File: src/rtl/forwarding_unit_param.sv
// Operand forwarding and load-use hazard unit between Decode and Execute.
// A shift table of in-flight producers selects each operand's youngest source and raises the load-use stall.
module forwarding_unit_param #(
    parameter int DATA_W   = 32,
    parameter int ADDR_W   = 5,
    parameter int NSTAGE   = 3,
    parameter int LOAD_LAT = 2,
    parameter int CNT_W    = 16
) (
    input  logic                     clock,
    input  logic                     reset,
    input  logic                     id_valid,
    input  logic [ADDR_W-1:0]        id_regdest,
    input  logic                     id_writereg,
    input  logic                     id_load,
    input  logic                     id_usea,
    input  logic                     id_useb,
    input  logic [ADDR_W-1:0]        id_addra,
    input  logic [ADDR_W-1:0]        id_addrb,
    input  logic [DATA_W-1:0]        id_rega,
    input  logic [DATA_W-1:0]        id_regb,
    input  logic [NSTAGE*DATA_W-1:0] st_fw_wbvalue,
    output logic [DATA_W-1:0]        fw_id_rega,
    output logic [DATA_W-1:0]        fw_id_regb,
    output logic                     fw_id_valid,
    output logic                     fw_if_id_stall,
    output logic [1:0]               fw_src_a,
    output logic [1:0]               fw_src_b,
    output logic [CNT_W-1:0]         fw_stall_count
);

    logic [NSTAGE-1:0] ent_vld;
    logic [NSTAGE-1:0] ent_wr;
    logic [NSTAGE-1:0] ent_ld;
    logic [ADDR_W-1:0] ent_dest [NSTAGE];

    logic [DATA_W-1:0] opa_p0, opb_p0;
    logic [1:0]        srca_p0, srcb_p0;
    logic              early_ld_a, early_ld_b;
    logic              stall;

    function automatic logic hit(input logic vld, input logic wr,
                                 input logic [ADDR_W-1:0] dest,
                                 input logic [ADDR_W-1:0] addr,
                                 input logic use_x);
        return vld && wr && use_x && (dest == addr) && (dest != '0);
    endfunction

    function automatic logic [CNT_W-1:0] sat_inc(input logic [CNT_W-1:0] val);
        return (val == '1) ? val : val + CNT_W'(1);
    endfunction

    // Decode: scan oldest to youngest so the youngest matching producer wins
    always_comb begin
        opa_p0     = id_rega;
        opb_p0     = id_regb;
        srca_p0    = '0;
        srcb_p0    = '0;
        early_ld_a = 1'b0;
        early_ld_b = 1'b0;
        for (int i = NSTAGE - 1; i >= 0; i--) begin
            if (hit(ent_vld[i], ent_wr[i], ent_dest[i], id_addra, id_usea)) begin
                opa_p0     = st_fw_wbvalue[i*DATA_W +: DATA_W];
                srca_p0    = 2'(i + 1);
                early_ld_a = ent_ld[i] && (i < LOAD_LAT - 1);
            end
            if (hit(ent_vld[i], ent_wr[i], ent_dest[i], id_addrb, id_useb)) begin
                opb_p0     = st_fw_wbvalue[i*DATA_W +: DATA_W];
                srcb_p0    = 2'(i + 1);
                early_ld_b = ent_ld[i] && (i < LOAD_LAT - 1);
            end
        end
        stall = id_valid && (early_ld_a || early_ld_b);
    end

    assign fw_if_id_stall = stall;

    // Producer table: a stalled Decode enters Execute as a bubble
    always_ff @(posedge clock or negedge reset) begin
        if (!reset) begin
            ent_vld <= '0;
            ent_wr  <= '0;
            ent_ld  <= '0;
            for (int i = 0; i < NSTAGE; i++) ent_dest[i] <= '0;
        end else begin
            for (int i = 1; i < NSTAGE; i++) begin
                ent_vld[i]  <= ent_vld[i-1];
                ent_wr[i]   <= ent_wr[i-1];
                ent_ld[i]   <= ent_ld[i-1];
                ent_dest[i] <= ent_dest[i-1];
            end
            ent_vld[0]  <= id_valid && !stall;
            ent_wr[0]   <= id_writereg;
            ent_ld[0]   <= id_load;
            ent_dest[0] <= id_regdest;
        end
    end

    // ID/EX boundary: operands hold while Decode is stalled
    always_ff @(posedge clock or negedge reset) begin
        if (!reset) begin
            fw_id_rega     <= '0;
            fw_id_regb     <= '0;
            fw_src_a       <= '0;
            fw_src_b       <= '0;
            fw_id_valid    <= 1'b0;
            fw_stall_count <= '0;
        end else begin
            if (stall) begin
                fw_id_valid    <= 1'b0;
                fw_stall_count <= sat_inc(fw_stall_count);
            end else begin
                fw_id_rega  <= opa_p0;
                fw_id_regb  <= opb_p0;
                fw_src_a    <= srca_p0;
                fw_src_b    <= srcb_p0;
                fw_id_valid <= id_valid;
            end
        end
    end

endmodule

File: config.mk
export PLATFORM = ihp-sg13g2
export DESIGN_NAME = forwarding_unit_param
export DESIGN_NICKNAME = d
export VERILOG_FILES = /design/src/rtl/forwarding_unit_param.sv
export SDC_FILE = /design/constraint.sdc
export NUM_CORES = 1
export LEC_CHECK = 0
export BUFFER_PORTS_ARGS = -buffer_cell sg13g2_buf_2
export CAP_MARGIN = 30
export CORE_AREA = 22 22 174 177
export CTS_CLUSTER_SIZE = 4
export DETAILED_ROUTE_END_ITERATION = 10
export DIE_AREA = 0 0 196 199
export PLACE_DENSITY = 0.81
export SLEW_MARGIN = 25
export SYNTH_ARGS = -nofsm -noshare
export SYNTH_HDL_FRONTEND = slang
export SYNTH_SLANG_ARGS = --single-unit
File: constraint.sdc
create_clock -name clock -period 1.66 [get_ports clock]
set_clock_uncertainty 0.1 [all_clocks]
set_input_delay 0.166 -clock clock [delete_from_list [all_inputs] [get_ports clock]]
set_output_delay 0.166 -clock clock [all_outputs]
set_load 0.01 [all_outputs]
File: ihp-sg13g2_excerpts/config.mk
# Some lines of ihp-sg13g2/config.mk
# A value set with ?= is a default, which the design's own settings replace.
export DONT_USE_CELLS += \
sg13g2_lgcp_1 \
sg13g2_sighold \
sg13g2_slgcp_1 \
sg13g2_dfrbp_2
export IO_PLACER_V ?= Metal2
export IO_PLACER_H ?= Metal3
export MIN_ROUTING_LAYER    ?= Metal2
export MAX_ROUTING_LAYER    ?= Metal5
File: ihp-sg13g2_excerpts/tech.lef
# Some lines of ihp-sg13g2/lef/sg13g2_tech.lef
LAYER Metal2
  TYPE ROUTING ;
  DIRECTION VERTICAL ;
  PITCH 0.48 ;
  WIDTH 0.20 ;
END Metal2
LAYER Metal3
  TYPE ROUTING ;
  DIRECTION HORIZONTAL ;
  PITCH 0.42 ;
  WIDTH 0.20 ;
END Metal3
LAYER Metal4
  TYPE ROUTING ;
  DIRECTION VERTICAL ;
  PITCH 0.48 ;
  WIDTH 0.20 ;
END Metal4
LAYER Metal5
  TYPE ROUTING ;
  DIRECTION HORIZONTAL ;
  PITCH 0.42 ;
  WIDTH 0.20 ;
END Metal5
# Some lines of ihp-sg13g2/lef/sg13g2_stdcell.lef
SITE CoreSite
  CLASS CORE ;
  SIZE 0.48 BY 3.78 ;
END CoreSite
File: ihp-sg13g2_excerpts/setRC.tcl
# Some lines of ihp-sg13g2/setRC.tcl
# kohm/um and pF/um, for estimates until the routed wires are extracted.
set_layer_rc -layer Metal2 -resistance 2.53519E-03 -capacitance 1.69121E-04
set_layer_rc -layer Metal3 -resistance 1.54329E-03 -capacitance 1.82832E-04
set_layer_rc -layer Metal4 -resistance 6.31424E-04 -capacitance 1.66454E-04
set_layer_rc -layer Metal5 -resistance 6.84051E-04 -capacitance 8.57431E-05
set_wire_rc -signal -resistance 2.07259E-03 -capacitance 1.73072E-04
set_wire_rc -clock -resistance 2.48603E-03 -capacitance 1.44812E-04
File: ihp-sg13g2_excerpts/cells.lib
/* Parts of the Liberty data used for synthesis and timing (excerpt, values as in the source). It
   holds, for a selection of cell families, the type with the most instances after synthesis (run
   1). Some cells of the worst setup path after layout (run 1) are included. Some of that path's
   arcs have their delay table, in full. Where several tables fit an arc's edges, the slowest sets
   its delay; tables that set no delay on this path are left out. Other cells, attributes and tables
   are omitted. */
/* ihp-sg13g2/lib/sg13g2_stdcell_typ_1p20V_25C.lib */
library (sg13g2_stdcell_typ_1p20V_25C) {
  delay_model : table_lookup;
  capacitive_load_unit (1,pf);
  leakage_power_unit : "1pW";
  time_unit : "1ns";
  voltage_unit : "1V";
  input_threshold_pct_fall : 50;
  input_threshold_pct_rise : 50;
  nom_temperature : 25;
  nom_voltage : 1.2;
  output_threshold_pct_fall : 50;
  output_threshold_pct_rise : 50;
  slew_lower_threshold_pct_fall : 20;
  slew_lower_threshold_pct_rise : 20;
  slew_upper_threshold_pct_fall : 80;
  slew_upper_threshold_pct_rise : 80;
  operating_conditions (sg13g2_stdcell_typ_1p20V_25C) {
    process : 1;
    temperature : 25;
    voltage : 1.2;
  }
  lu_table_template (TIMING_DELAY_7x7ds1) {
    variable_1 : input_net_transition;
    variable_2 : total_output_net_capacitance;
  }
  cell (sg13g2_buf_8) {
    area : 23.5872;
    pin (X) {
      direction : "output";
      function : "A";
      timing () {
        related_pin : "A";
        timing_sense : positive_unate;
        timing_type : combinational;
        cell_rise (TIMING_DELAY_7x7ds1) {
          index_1 ("0.0186, 0.0966, 0.174, 0.3294, 0.6408, 1.263, 2.5074");
          index_2 ("0.001, 0.1872, 0.312, 0.5184, 0.864, 1.44, 2.4");
          values ( \
            "0.0558704, 0.128711, 0.172578, 0.244419, 0.365035, 0.565099, 0.898737", \
            "0.0936785, 0.167695, 0.211413, 0.283443, 0.403843, 0.604508, 0.938082", \
            "0.118276, 0.194256, 0.23788, 0.309986, 0.430223, 0.630608, 0.964049", \
            "0.153844, 0.234287, 0.277558, 0.348997, 0.468887, 0.668695, 1.00243", \
            "0.202884, 0.292883, 0.335451, 0.406911, 0.526009, 0.725633, 1.05896", \
            "0.269509, 0.377137, 0.419155, 0.489546, 0.608051, 0.806617, 1.13888", \
            "0.359444, 0.487487, 0.536873, 0.606497, 0.725066, 0.923544, 1.25452" \
          );
        }
      }
    }
    pin (A) {
      direction : "input";
      capacitance : 0.00856578;
      rise_capacitance : 0.00870885;
      fall_capacitance : 0.00842272;
    }
  }
  cell (sg13g2_dfrbpq_1) {
    area : 48.9888;
    cell_leakage_power : 510.516;
    pin (Q) {
      direction : "output";
      function : "IQ";
    }
    pin (CLK) {
      direction : "input";
      capacitance : 0.00276968;
      rise_capacitance : 0.00296935;
      fall_capacitance : 0.00253673;
    }
    pin (D) {
      direction : "input";
      capacitance : 0.00141962;
      rise_capacitance : 0.00140953;
      fall_capacitance : 0.00142972;
    }
    pin (RESET_B) {
      direction : "input";
      capacitance : 0.00508666;
      rise_capacitance : 0.00509659;
      fall_capacitance : 0.00507838;
    }
    ff (IQ,IQN) {
      clear : "RESET_B'";
      clocked_on : "CLK";
      next_state : "D";
    }
  }
  cell (sg13g2_dfrbpq_2) {
    area : 50.8032;
    pin (Q) {
      direction : "output";
      function : "IQ";
      timing () {
        related_pin : "CLK";
        timing_sense : non_unate;
        timing_type : rising_edge;
        cell_fall (TIMING_DELAY_7x7ds1) {
          index_1 ("0.0186, 0.0966, 0.174, 0.3294, 0.6408, 1.263, 2.5074");
          index_2 ("0.001, 0.0468, 0.078, 0.1296, 0.216, 0.36, 0.6");
          values ( \
            "0.166796, 0.229169, 0.264228, 0.321604, 0.417295, 0.576601, 0.841756", \
            "0.204373, 0.266674, 0.301771, 0.359087, 0.454836, 0.614001, 0.879566", \
            "0.229688, 0.291984, 0.327085, 0.384473, 0.480137, 0.639458, 0.904642", \
            "0.266348, 0.328652, 0.363775, 0.42114, 0.516847, 0.676008, 0.941281", \
            "0.317347, 0.379652, 0.414753, 0.472102, 0.567793, 0.727, 0.992259", \
            "0.386113, 0.448498, 0.483598, 0.540978, 0.636648, 0.795895, 1.06114", \
            "0.47277, 0.535037, 0.570129, 0.627507, 0.723248, 0.882508, 1.14765" \
          );
        }
      }
    }
    pin (CLK) {
      direction : "input";
      capacitance : 0.00277906;
      rise_capacitance : 0.00297907;
      fall_capacitance : 0.00254571;
    }
    pin (D) {
      direction : "input";
      capacitance : 0.00142328;
      rise_capacitance : 0.00141333;
      fall_capacitance : 0.00143324;
    }
    pin (RESET_B) {
      direction : "input";
      capacitance : 0.00513072;
      rise_capacitance : 0.00514108;
      fall_capacitance : 0.00512209;
    }
    ff (IQ,IQN) {
      clear : "RESET_B'";
      clocked_on : "CLK";
      next_state : "D";
    }
  }
  cell (sg13g2_nand2_1) {
    area : 7.2576;
    cell_leakage_power : 81.2456;
    pin (Y) {
      direction : "output";
      function : "!(A*B)";
    }
    pin (A) {
      direction : "input";
      capacitance : 0.00288593;
      rise_capacitance : 0.00292764;
      fall_capacitance : 0.00284422;
    }
    pin (B) {
      direction : "input";
      capacitance : 0.00297812;
      rise_capacitance : 0.00309603;
      fall_capacitance : 0.0028602;
    }
  }
  cell (sg13g2_nor2_1) {
    area : 7.2576;
    cell_leakage_power : 82.9235;
    pin (Y) {
      direction : "output";
      function : "!(A+B)";
    }
    pin (A) {
      direction : "input";
      capacitance : 0.00304068;
      rise_capacitance : 0.00301218;
      fall_capacitance : 0.00306918;
    }
    pin (B) {
      direction : "input";
      capacitance : 0.00291906;
      rise_capacitance : 0.00299277;
      fall_capacitance : 0.00284534;
    }
  }
  cell (sg13g2_o21ai_1) {
    area : 9.072;
    cell_leakage_power : 126.64;
    pin (Y) {
      direction : "output";
      function : "!((A1+A2)*B1)";
    }
    pin (A1) {
      direction : "input";
      capacitance : 0.00337155;
      rise_capacitance : 0.00346418;
      fall_capacitance : 0.00327892;
    }
    pin (A2) {
      direction : "input";
      capacitance : 0.0033406;
      rise_capacitance : 0.00352754;
      fall_capacitance : 0.00315366;
    }
    pin (B1) {
      direction : "input";
      capacitance : 0.00320963;
      rise_capacitance : 0.00329962;
      fall_capacitance : 0.00311964;
    }
  }
  cell (sg13g2_xor2_1) {
    area : 14.5152;
    pin (X) {
      direction : "output";
      function : "(A^B)";
      timing () {
        related_pin : "B";
        timing_sense : positive_unate;
        timing_type : combinational;
        when : "!A";
        cell_fall (TIMING_DELAY_7x7ds1) {
          index_1 ("0.0186, 0.0966, 0.174, 0.3294, 0.6408, 1.263, 2.5074");
          index_2 ("0.001, 0.0234, 0.039, 0.0648, 0.108, 0.18, 0.3");
          values ( \
            "0.0809645, 0.141876, 0.177067, 0.234528, 0.330408, 0.490294, 0.756544", \
            "0.112178, 0.174534, 0.210026, 0.267472, 0.363279, 0.522967, 0.78912", \
            "0.133433, 0.197358, 0.233275, 0.290774, 0.386687, 0.546587, 0.812502", \
            "0.163567, 0.230612, 0.266597, 0.324382, 0.420676, 0.5805, 0.846538", \
            "0.203263, 0.277128, 0.313833, 0.37142, 0.467291, 0.6271, 0.893498", \
            "0.253888, 0.337879, 0.376417, 0.43392, 0.530161, 0.689753, 0.955462", \
            "0.313236, 0.417072, 0.460775, 0.52154, 0.618794, 0.779204, 1.04564" \
          );
        }
      }
    }
    pin (A) {
      direction : "input";
      capacitance : 0.00574527;
      rise_capacitance : 0.00581365;
      fall_capacitance : 0.00567688;
    }
    pin (B) {
      direction : "input";
      capacitance : 0.00513561;
      rise_capacitance : 0.00521677;
      fall_capacitance : 0.00505445;
    }
  }
}
Use of the excerpt's cells after synthesis (run 1)
{ "synth_cells_by_type": {"columns": ["cell", "count", "area_um2"], "rows": [
  ["dfrbpq_1", 106, 5192.8],
  ["nand2_1", 75, 544.3],
  ["nor2_1", 73, 529.8],
  ["o21ai_1", 68, 616.9],
  ["xor2_1", 30, 435.5],
  ["buf_8", 2, 47.2],
  ["types not in the excerpt (24)", 367, 4239.6],
  ["all cells", 721, 11606.1]
]} }

Slew, load and delay along the final worst setup path (run 1)
Loads are pin plus wire capacitance. Wire resistance can move a delay away from a plain table lookup.
{ "layout_path_start": {"path_type": "register -> output", "launch_clk_at_ns": 0.2997} }
{ "layout_path_arcs": {"columns": ["cell", "pins", "edges", "wire_delay_in_ns", "input_transition_ns", "fanout", "load_cap_pF", "arc_delay_ns", "out_arrival_ns"], "rows": [
  ["dfrbpq_2", "CLK->Q", "rise->fall", 0.0000, 0.0301, 4, 0.0227, 0.2017, 0.5014],
  ["xor2_1", "B->X", "fall->fall", 0.0001, 0.0472, 2, 0.0115, 0.1211, 0.6226],
  ["nor4_2", "A->Y", "fall->rise", 0.0001, 0.0875, 2, 0.0098, 0.1866, 0.8092],
  ["nand4_1", "B->Y", "rise->fall", 0.0001, 0.1457, 2, 0.0077, 0.1660, 0.9753],
  ["a21o_2", "A2->X", "fall->fall", 0.0001, 0.1276, 2, 0.0301, 0.2164, 1.1918],
  ["inv_8", "A->Y", "fall->rise", 0.0007, 0.0727, 6, 0.0310, 0.0398, 1.2323],
  ["buf_8", "A->X", "rise->rise", 0.0009, 0.0316, 4, 0.0268, 0.0722, 1.3054],
  ["buf_8", "A->X", "rise->rise", 0.0004, 0.0267, 1, 0.0204, 0.0673, 1.3731]
]} }
{ "layout_path_end": {"arrival_time_ns": 1.3736, "t_required_ns": 1.3940, "slack_ns": 0.0204} }

==> impl_metrics.env, run 1 <==
export IMPL_status="complete, but fails checks"
export IMPL_failed_checks="fanout limit"
export IMPL_die_height_um=199
export IMPL_power_net_switching_mw=1.08
export IMPL_clk_path_buf_depth=2
export IMPL_drt_vias_per_instance=6.11
export IMPL_internal_power_mw=5.29
export IMPL_synth_warnings=1
export IMPL_drt_wl_total_um=34500
export IMPL_drive_above_1_share_pct=33.1
export IMPL_grt_ovfl_total=0
export IMPL_cap_violations=0
export IMPL_drt_iter0_drc=480
export IMPL_synthTopCellsByArea="dfrbpq_1 (45%), mux2_1 (10%), a22oi_1 (6.0%), o21ai_1 (5.3%), nand2b_1 (5.2%)"
export IMPL_n_tap_cell=0
export IMPL_grt_first_pass_wirelength_um=50100
export IMPL_crit_path_end_kind="primary output"
export IMPL_cts_tree="built"
export IMPL_diodes=0
export IMPL_nets=1266
export IMPL_post_route_min_period_ps=1640
export IMPL_cp_slowest_stage_delay_ps=220
export IMPL_ys_seq_elements=106
export IMPL_tns_ps=0
export IMPL_crit_type="reg2out"
export IMPL_p_seq_share_pct=55.8
export IMPL_syn_avg_cell_area_um2=16.1
export IMPL_drc=0
export IMPL_routabilityCongestion=0.624
export IMPL_fmax_mhz=610
export IMPL_antenna_found_initial=0
export IMPL_peakVddDrop_mv=6.60
export IMPL_grt_pass1_vias=6686
export IMPL_wl_per_cell_um=31.7
export IMPL_area_delta_synth_final_pct=35.0
export IMPL_maxSlewViolCount=0
export IMPL_p_leak_nw=577
export IMPL_placed_area_um2=14500
export IMPL_first_pass_iters=5
export IMPL_die_x_um=196
export IMPL_slowest_stage="a21o_2"
export IMPL_cts_made_buffers=17
export IMPL_h_tree_depth=4
export IMPL_crit_chain="xor2_1 > nor4_2 > nand4_1 > a21o_2 > inv_8 > buf_8 > buf_8"
export IMPL_die_area_um2=39000
export IMPL_netlist_area_leader_share_pct=44.7
export IMPL_vias=6647
export IMPL_slew_headroom_pct=87.9
export IMPL_p_sw_share_pct=17.0
export IMPL_clock_power_share_pct=34.7
export IMPL_finalCritPeriodShare_pct=98.8
export IMPL_p_per_area_nw_per_um2=407
export IMPL_synth_cell_types=30
export IMPL_rows=40
export IMPL_synthCells=721
export IMPL_hold_class="in2reg"
export IMPL_drv_fanout=1
export IMPL_worstPathMaxFanout=6
export IMPL_cts_sinks=106
export IMPL_clock_latency_ps=300
export IMPL_num_io_pins=268
export IMPL_pwr_share_comb_pct=9.5
export IMPL_cts_clk_slew_worst_paths_ps=30
export IMPL_ant_nets=0
export IMPL_core_area_um2=22900
export IMPL_track_usage_pct=11.6
export IMPL_worstMarginPinSlew_ps=303
export IMPL_dp_hpwl_um=28200
export IMPL_cp_data_required_time_ps=1390
export IMPL_design_area_um2=15700
export IMPL_ys_seq_area_share_pct=44.7
export IMPL_setup_violations_final=0
export IMPL_cts_root_buf="buf_8"
export IMPL_cp_data_arrival_time_ps=1370
export IMPL_crit_top_cell="buf_8"
export IMPL_syn_nets=903
export IMPL_mappedNetlistArea_um2=11600
export IMPL_synth_top_cell_by_area="dfrbpq_1"
export IMPL_grt_max_degree=17
export IMPL_port_buffers=267
export IMPL_rsz0062_at_grt="yes"
export IMPL_start_kind="flop"
export IMPL_start_util_pct=50.6
export IMPL_finalHoldViolCount=0
[metrics by stage]
step / setup WS, ps / hold WS [ps] / util (%) / instances / power [mW]
after detailed placement: -20.8 / 98.0 / 63.2 / 1042 / 4.16
final: 20.4 / 57.8 / 68.3 / 1088 / 6.37
after floorplan: 188 / 91.9 / - / 721 / 3.81
after CTS: 8.49 / 35.7 / 67.6 / 1079 / 6.39
after global placement: 11.0 / 96.9 / 63.2 / 1042 / 4.14
after global routing: -73.2 / 45.1 / 68.3 / 1088 / 6.55
[area by class of cell]
type	count	area (um^2)
inverter	11	72.6
multi-input combinational	549	5830
clock inverter	6	32.7
fill	1123	7260
timing repair buffer	399	3780
sequential	106	5200
clock buffer	17	749
[final timing paths]
path | startpoint | to | slack, ps | cells after the start
min | id_regb[10] | fw_id_regb[10]$_DFFE_PN0N_ | 60 | 4
max | ent_dest[13]$_DFF_PN0_ | fw_if_id_stall | 20 | 7
min in group asynchronous | reset | fw_id_regb[17]$_DFFE_PN0N_ | 120 | 2
max in group asynchronous | reset | fw_id_rega[10]$_DFFE_PN0N_ | 980 | 3
max reg2reg | ent_dest[13]$_DFF_PN0_ | fw_stall_count[2]$_DFFE_PN0P_ | 70 | 8
min reg2reg | ent_vld[1]$_DFF_PN0_ | ent_vld[2]$_DFF_PN0_ | 100 | 0
[what timing repair did]
action / 4_1_cts / 5_1_grt
setup buffers: 6 / 9
hold endpoints to repair: 8 / 0
pin swaps: 6 / 7
gates resized for setup: 9 / 31
hold buffers: 8 / 0
setup endpoints to repair: 46 / 67
[state kept, by name, summed over array words and instances, names as in the netlist]
name and count:
fw_src_a 2, ent_vld 3, ent_wr 3, fw_src_b 2, fw_id_rega 32, ent_dest 15, fw_stall_count 16, fw_id_regb 32
ent_ld 1
[cell usage after synthesis (all sizes together)]
master,n
or4,1
nor2b,3
xor2,30
o21ai,68
buf,55
nand3,5
a221oi,1
nor2,73
dfrbpq,106
a21oi,3
inv,11
a22oi,64
nand2,75
a21o,5
and2,39
and4,5
mux2,66
nand4,8
nor3,8
nand3b,1
nand2b,67
or2,3
nor4,11
xnor2,13
[metal layers]
layer	routed length, um	vias up	part of all wire, %	global-route usage [%]
Metal3	14800	233	43	17.6
Metal1	-	3298	-	-
Metal4	1440	0	4.2	0.220
Metal5	0	-	0	0
Metal2	18300	3116	53	30.1
[critical path: cells and delay by family, from the launching register on]
kind	cells	cell delay, ps
and+or+nand+nor	2	360
AOI/OAI and AO/OA	1	220
DFF	1	200
buffers and inverters	3	180
xor gates and xnor gates	1	120
[cells by family (layout without fill, tap and decap cells)]
family	Yosys count	after routing	share of synthesized area, %
buffers and inverters	66	433	5.50
multiplexers	66	66	10.3
flip-flops	106	106	44.7
AND/OR/NAND/NOR	299	299	21.9
XOR/XNOR	43	43	5.38
AO/OA/AOI/OAI	141	141	12.2
[cells in the final DEF, fill, tap and decap left out]
cell type / n
dfrbpq_1: 102
nor4_2: 5
and4_2: 1
and2_1: 37
buf_2: 303
nor3_1: 6
a22oi_1: 64
and4_1: 4
xnor2_1: 13
nor2b_1: 3
xor2_1: 30
o21ai_1: 68
nor4_1: 6
nand4_1: 8
inv_8: 1
buf_4: 12
dlygate4sd3_1: 8
nand2b_1: 67
a21o_1: 4
or2_1: 2
nor2_1: 73
or4_1: 1
mux2_1: 66
nand3_1: 5
or2_2: 1
a221oi_1: 1
a21o_2: 1
inv_1: 16
nand3b_1: 1
nand2_1: 75
buf_1: 65
buf_16: 16
nor3_2: 2
and2_2: 2
buf_8: 12
dfrbpq_2: 4
a21oi_1: 3
[power groups by stage]
stage               Sequential, mW  Clock [mW]  Combinational, mW
finish                        3.56        2.21              0.604
global route                  3.57        2.33              0.648
CTS                           3.56        2.23              0.594
detailed placement            3.58           0              0.576
global placement              3.58           0              0.563
floorplan                     3.59           0              0.214
No activity file was read; power rests on OpenSTA's default activity.
==> run 2: changes to the inputs <==
Settings changed: BUFFER_PORTS_ARGS -buffer_cell sg13g2_buf_2 to -buffer_cell sg13g2_buf_1.
==> impl_metrics.env, run 2 (synthesized netlist as in run 1, its figures left out) <==
export IMPL_crit_type="reg2out"
export IMPL_ant_nets=0
export IMPL_grt_max_degree=17
export IMPL_grtUsagemetal4_pct=0.139
export IMPL_p_leak_nw=585
export IMPL_clock_latency_ps=300
export IMPL_nets=1272
export IMPL_placed_area_um2=13900
export IMPL_cts_root_buf="buf_8"
export IMPL_cts_made_buffers=17
export IMPL_die_height_um=199
export IMPL_busiest_layer="Metal2"
export IMPL_peakVddDrop_mv=12.7
export IMPL_cts_sinks=106
export IMPL_crit_chain="buf_1 > xor2_1 > nor4_2 > nand4_1 > a21o_2 > inv_8 > buf_16 > buf_8"
export IMPL_drc=0
export IMPL_cts_clk_slew_worst_paths_ps=30
export IMPL_worstMarginPinSlew_ps=266
export IMPL_hold_class="in2reg"
export IMPL_layout_setup_ws_ps=-32.7
export IMPL_clk_path_buf_depth=2
export IMPL_grtUsagemetal2_pct=30.0
export IMPL_cap_violations=0
export IMPL_wl_per_cell_um=31.2
export IMPL_grt_ovfl_total=0
export IMPL_vias=6652
export IMPL_setup_violations_final=4
export IMPL_finalCritPeriodShare_pct=102
export IMPL_port_buffers=267
export IMPL_fill_cells=1112
export IMPL_die_x_um=196
export IMPL_final_common_cell="buf_1"
export IMPL_worstPathMaxFanout=6
export IMPL_cts_tree="built"
export IMPL_drt_vias_per_instance=6.08
export IMPL_p_per_area_nw_per_um2=412
export IMPL_first_pass_iters=4
export IMPL_start_util_pct=50.6
export IMPL_status="complete, but fails checks"
export IMPL_fmax_mhz=591
export IMPL_rows=40
export IMPL_drt_wl_total_um=34100
export IMPL_maxSlewViolCount=0
export IMPL_cp_top_family="simple AND/OR/NAND/NOR gates"
export IMPL_grt_first_pass_wirelength_um=49200
export IMPL_post_route_min_period_ps=1690
export IMPL_fin_util_pct=66.8
export IMPL_n_tap_cell=0
export IMPL_num_io_pins=268
export IMPL_final_cell_mix="buf_1 (336), dfrbpq_1 (100), nand2_1 (74)"
export IMPL_power_mw=6.31
export IMPL_drive_above_1_share_pct=9.23
export IMPL_drt_iter0_drc=546
export IMPL_die_area_um2=39000
export IMPL_core_area_um2=22900
export IMPL_reg_top3="fw_id_rega: 32 flops, fw_id_regb: 32 flops, fw_stall_count: 16 flops"
export IMPL_design_area_um2=15300
export IMPL_rsz0062_at_grt="yes"
export IMPL_cp_data_required_time_ps=1390
export IMPL_slowest_stage="dfrbpq_2"
export IMPL_grt_pass1_vias=6615
export IMPL_dp_hpwl_um=27100
export IMPL_grt_util_metal3_pct=16.9
export IMPL_diodes=0
export IMPL_routabilityCongestion=0.620
export IMPL_critical_path_buf_inv_count=4
export IMPL_h_tree_depth=4
export IMPL_drv_fanout=1
export IMPL_start_kind="flop"
export IMPL_cp_data_arrival_time_ps=1430
export IMPL_antenna_found_initial=0
export IMPL_reg2reg_slack_ps=-20
export IMPL_slew_headroom_pct=89.4
export IMPL_finalHoldViolCount=0
export IMPL_cp_slowest_stage_delay_ps=210
export IMPL_crit_path_end_kind="primary output"
export IMPL_area_delta_synth_final_pct=31.9
export IMPL_failed_checks="fanout limit, setup timing"
export IMPL_track_usage_pct=11.3
-- run 2: changes by cell type in the layout (fill, tap and decap cells not counted), sizes merged --
| cell | before | now |
|---|---|---|
| buf | 408 | 414 |
-- run 2: layer usage --
metal   wire [um]  part of all wire (%)
Metal5         23                 0.067
Metal3      14200                    42
Metal2      18400                    54
Metal4       1520                   4.5
-- run 2: final timing paths --
path | start | end | cells after the start
max in group asynchronous | reset | fw_src_a[1]$_DFFE_PN0N_ | 3
min in group asynchronous | reset | ent_dest[14]$_DFF_PN0_ | 2
hold / removal | id_rega[25] | fw_id_rega[25]$_DFFE_PN0N_ | 4
setup reg to reg | ent_dest[14]$_DFF_PN0_ | fw_stall_count[9]$_DFFE_PN0P_ | 13
setup / recovery | ent_dest[14]$_DFF_PN0_ | fw_if_id_stall | 8
hold reg to reg | ent_wr[1]$_DFF_PN0_ | ent_wr[2]$_DFF_PN0_ | 0
-- run 2: power by group --
group,switching (mW),internal (mW),total [mW]
logic,0.272,0.268,0.540
registers,0.0535,3.51,3.56
clock network,0.752,1.45,2.21
total,1.08,5.23,6.31
-- run 2: metrics by stage --
| stage | TNS, ps | worst slack [ps] | instances | hold slack, ps |
|---|---|---|---|---|
| after floorplan | 0 | 188 | 721 | 91.9 |
| after detailed placement | -919 | -45.9 | 1030 | 96.7 |
| after global placement | -46.4 | -14.9 | 1030 | 97.4 |
| after CTS | 0 | 3.23 | 1071 | 40.4 |
| final | -62.8 | -32.7 | 1094 | 54.1 |
| after global routing | -2580 | -135 | 1094 | 21.7 |
-- run 2: cell type report --
| class | instances | area (um^2) | area share (%) |
|---|---|---|---|
| Timing Repair Buffer | 405 | 3400 | 22.2 |
| Inverter | 11 | 72.6 | 0.474 |
| Clock inverter | 6 | 32.7 | 0.213 |
| Clock buffer | 17 | 749 | 4.89 |
| Multi-Input combinational cell | 549 | 5860 | 38.3 |
| Sequential cell | 106 | 5200 | 34.0 |
-- run 2: worst register-to-register path, delay by kind of cell, from the launching register on --
kind,cells,stage delay (ps)
buffers and inverters,7,550
and+or+nand+nor,3,290
xor gates and xnor gates,2,230
DFF,1,210
AOI/OAI and AO/OA,1,170
-- run 2: timing repair --
item | CTS | global route
hold endpoints to repair | 8 | 0
gates resized for setup | 13 | 42
setup endpoints to repair | 16 | 75
pin swaps | 6 | 7
setup buffers | 11 | 25
hold buffers | 8 | 0
==> run 3: changes to the inputs <==
Settings changed: CORE_AREA 22 22 174 177 to 22 22 138 226, DIE_AREA 0 0 196 199 to 0 0 160 248, MAX_ROUTING_LAYER set to Metal4.
==> impl_metrics.env, run 3 (synthesized netlist as in run 1, its figures left out) <==
export IMPL_status="complete, but fails checks"
export IMPL_failed_checks="fanout limit, setup timing"
export IMPL_num_io_pins=268
export IMPL_final_common_cell="buf_1"
export IMPL_rr_worst_depth=8
export IMPL_finalCritPeriodShare_pct=104
export IMPL_grt_max_degree=17
export IMPL_area_delta_synth_final_pct=40.4
export IMPL_worstPathMaxFanout=5
export IMPL_final_cell_mix="buf_1 (335), dfrbpq_1 (101), nor2_1 (68), o21ai_1 (68), nand2b_1 (67)"
export IMPL_start_util_pct=50.1
export IMPL_routabilityCongestion=0.806
export IMPL_cap_violations=0
export IMPL_dp_hpwl_um=29000
export IMPL_cp_data_arrival_time_ps=1800
export IMPL_die_area_um2=39700
export IMPL_p_leak_nw=570
export IMPL_cp_data_required_time_ps=1730
export IMPL_drt_iter0_drc=587
export IMPL_wl_per_cell_um=32.5
export IMPL_maxSlewViolCount=0
export IMPL_track_usage_pct=16.5
export IMPL_h_tree_depth=4
export IMPL_finalHoldViolCount=0
export IMPL_rsz0062_at_grt="yes"
export IMPL_core_area_um2=23200
export IMPL_drc=0
export IMPL_ant_nets=0
export IMPL_drt_vias_per_instance=6.28
export IMPL_crit_type="reg2reg"
export IMPL_rows=53
export IMPL_pre_cts_ws_ps=-56.0
export IMPL_crit_chain="xor2_1 > nor4_2 > nand4_1 > a21o_2 > buf_4 > buf_2 > nor4_2 > xor2_1"
export IMPL_fmax_mhz=579
export IMPL_layoutNonFillerInstCount=1116
export IMPL_diodes=0
export IMPL_die_height_um=248
export IMPL_clock_latency_ps=300
export IMPL_clk_path_buf_depth=2
export IMPL_grt_first_pass_wirelength_um=51300
export IMPL_setup_worst_path_start="ent_dest[14]$_DFF_PN0_"
export IMPL_start_kind="flop"
export IMPL_first_pass_iters=5
export IMPL_hold_class="in2reg"
export IMPL_n_tap_cell=0
export IMPL_slowest_stage="a21o_2"
export IMPL_grt_pass1_vias=6574
export IMPL_cts_sinks=106
export IMPL_reg2reg_to="fw_stall_count[5]$_DFFE_PN0P_"
export IMPL_crit_path_end_kind="flop"
export IMPL_cts_made_buffers=17
export IMPL_reg2reg_slack_ps=-70
export IMPL_r2r_start="ent_dest[14]$_DFF_PN0_"
export IMPL_crit_end="fw_stall_count[5]$_DFFE_PN0P_"
export IMPL_cp_slowest_stage_delay_ps=230
export IMPL_die_x_um=160
export IMPL_cts_root_buf="buf_8"
export IMPL_slew_headroom_pct=86.8
export IMPL_vias=7007
export IMPL_drv_fanout=1
export IMPL_post_route_min_period_ps=1730
export IMPL_port_buffers=267
export IMPL_drt_wl_total_um=36300
export IMPL_cts_clk_slew_worst_paths_ps=30
export IMPL_p_per_area_nw_per_um2=388
export IMPL_place_inst=1047
export IMPL_tns_ps=-134
export IMPL_reg_top3="fw_id_rega: 32 flops, fw_id_regb: 32 flops, fw_stall_count: 16 flops"
export IMPL_peakVddDrop_mv=7.92
export IMPL_worstMarginPinSlew_ps=331
export IMPL_drive_above_1_share_pct=15.1
export IMPL_setup_violations_final=4
export IMPL_layout_setup_ws_ps=-67.5
export IMPL_nets=1294
export IMPL_cts_tree="built"
export IMPL_grt_ovfl_total=0
export IMPL_antenna_found_initial=0
run 3: changes by cell type in the layout (fill, tap and decap cells not counted), moves of 4 or more:
cell	previous run	this run
nand2_2	1	40
buf_8	11	25
nand2_1	74	35
nor2_2	1	5
buf_16	17	29
nor2_1	72	68
run 3: power breakdown:
| group | internal [mW] | switching [mW] |
|---|---|---|
| Sequential | 3.51 | 0.0630 |
| Clock | 1.45 | 0.737 |
| Combinational | 0.283 | 0.283 |
| Total | 5.24 | 1.08 |
run 3: worst max-delay path: cells and delay by family (launching register included):
kind | cells | cell delay [ps]
xor+xnor | 2 | 270
simple gates | 3 | 590
compound gates | 1 | 230
flops | 1 | 200
buf+inv | 2 | 220
run 3: final cells by class:
class	count	area, um^2
clock buffers	17	749
repair buffers	427	4220
inverters	11	72.6
clock inverters	6	32.7
flip-flops and latches	106	5200
fillers	1054	6870
multi-input cells	549	6030
run 3: worst min-delay path by stage:
stage,from,end,cells past startpoint
floorplan,ent_wr[1]$_DFF_PN0_,ent_wr[2]$_DFF_PN0_,0
global route,id_rega[17],fw_id_rega[17]$_DFFE_PN0N_,4
CTS,st_fw_wbvalue[12],fw_id_regb[12]$_DFFE_PN0N_,4
finish,st_fw_wbvalue[12],fw_id_regb[12]$_DFFE_PN0N_,4
global placement,ent_wr[1]$_DFF_PN0_,ent_wr[2]$_DFF_PN0_,0
detailed placement,ent_wr[1]$_DFF_PN0_,ent_wr[2]$_DFF_PN0_,0
run 3: timing repair:
action                                 4_1_cts  5_1_grt
hold buffers                                 8        0
setup endpoints to repair                   10       79
setup buffers                               10       34
endpoints found under the hold margin        8        0
resized for setup                           12      118
pin swaps                                    6       44
run 3: metal layers:
metal,wire (um),vias up,share of wire (%),global-route usage [%]
Metal5,0,-,0,-
Metal4,2850,0,7.8,0.768
Metal3,15400,411,43,17.3
Metal2,18000,3247,50,31.0
Metal1,-,3349,-,-
run 3: per-stage QoR:
stage | cell area [um^2] | hold slack [ps] | utilization (%) | power [mW]
3_3_place_gp | 14200 | 94.4 | 61.2 | 4.09
4_1_cts | 15200 | 38.2 | 65.6 | 6.33
2_1_floorplan | 11600 | 91.9 | - | 3.81
5_1_grt | 16300 | 51.2 | 70.3 | 6.50
6_report | 16300 | 58.3 | 70.3 | 6.33
3_5_place_dp | 14200 | 105 | 61.2 | 4.10
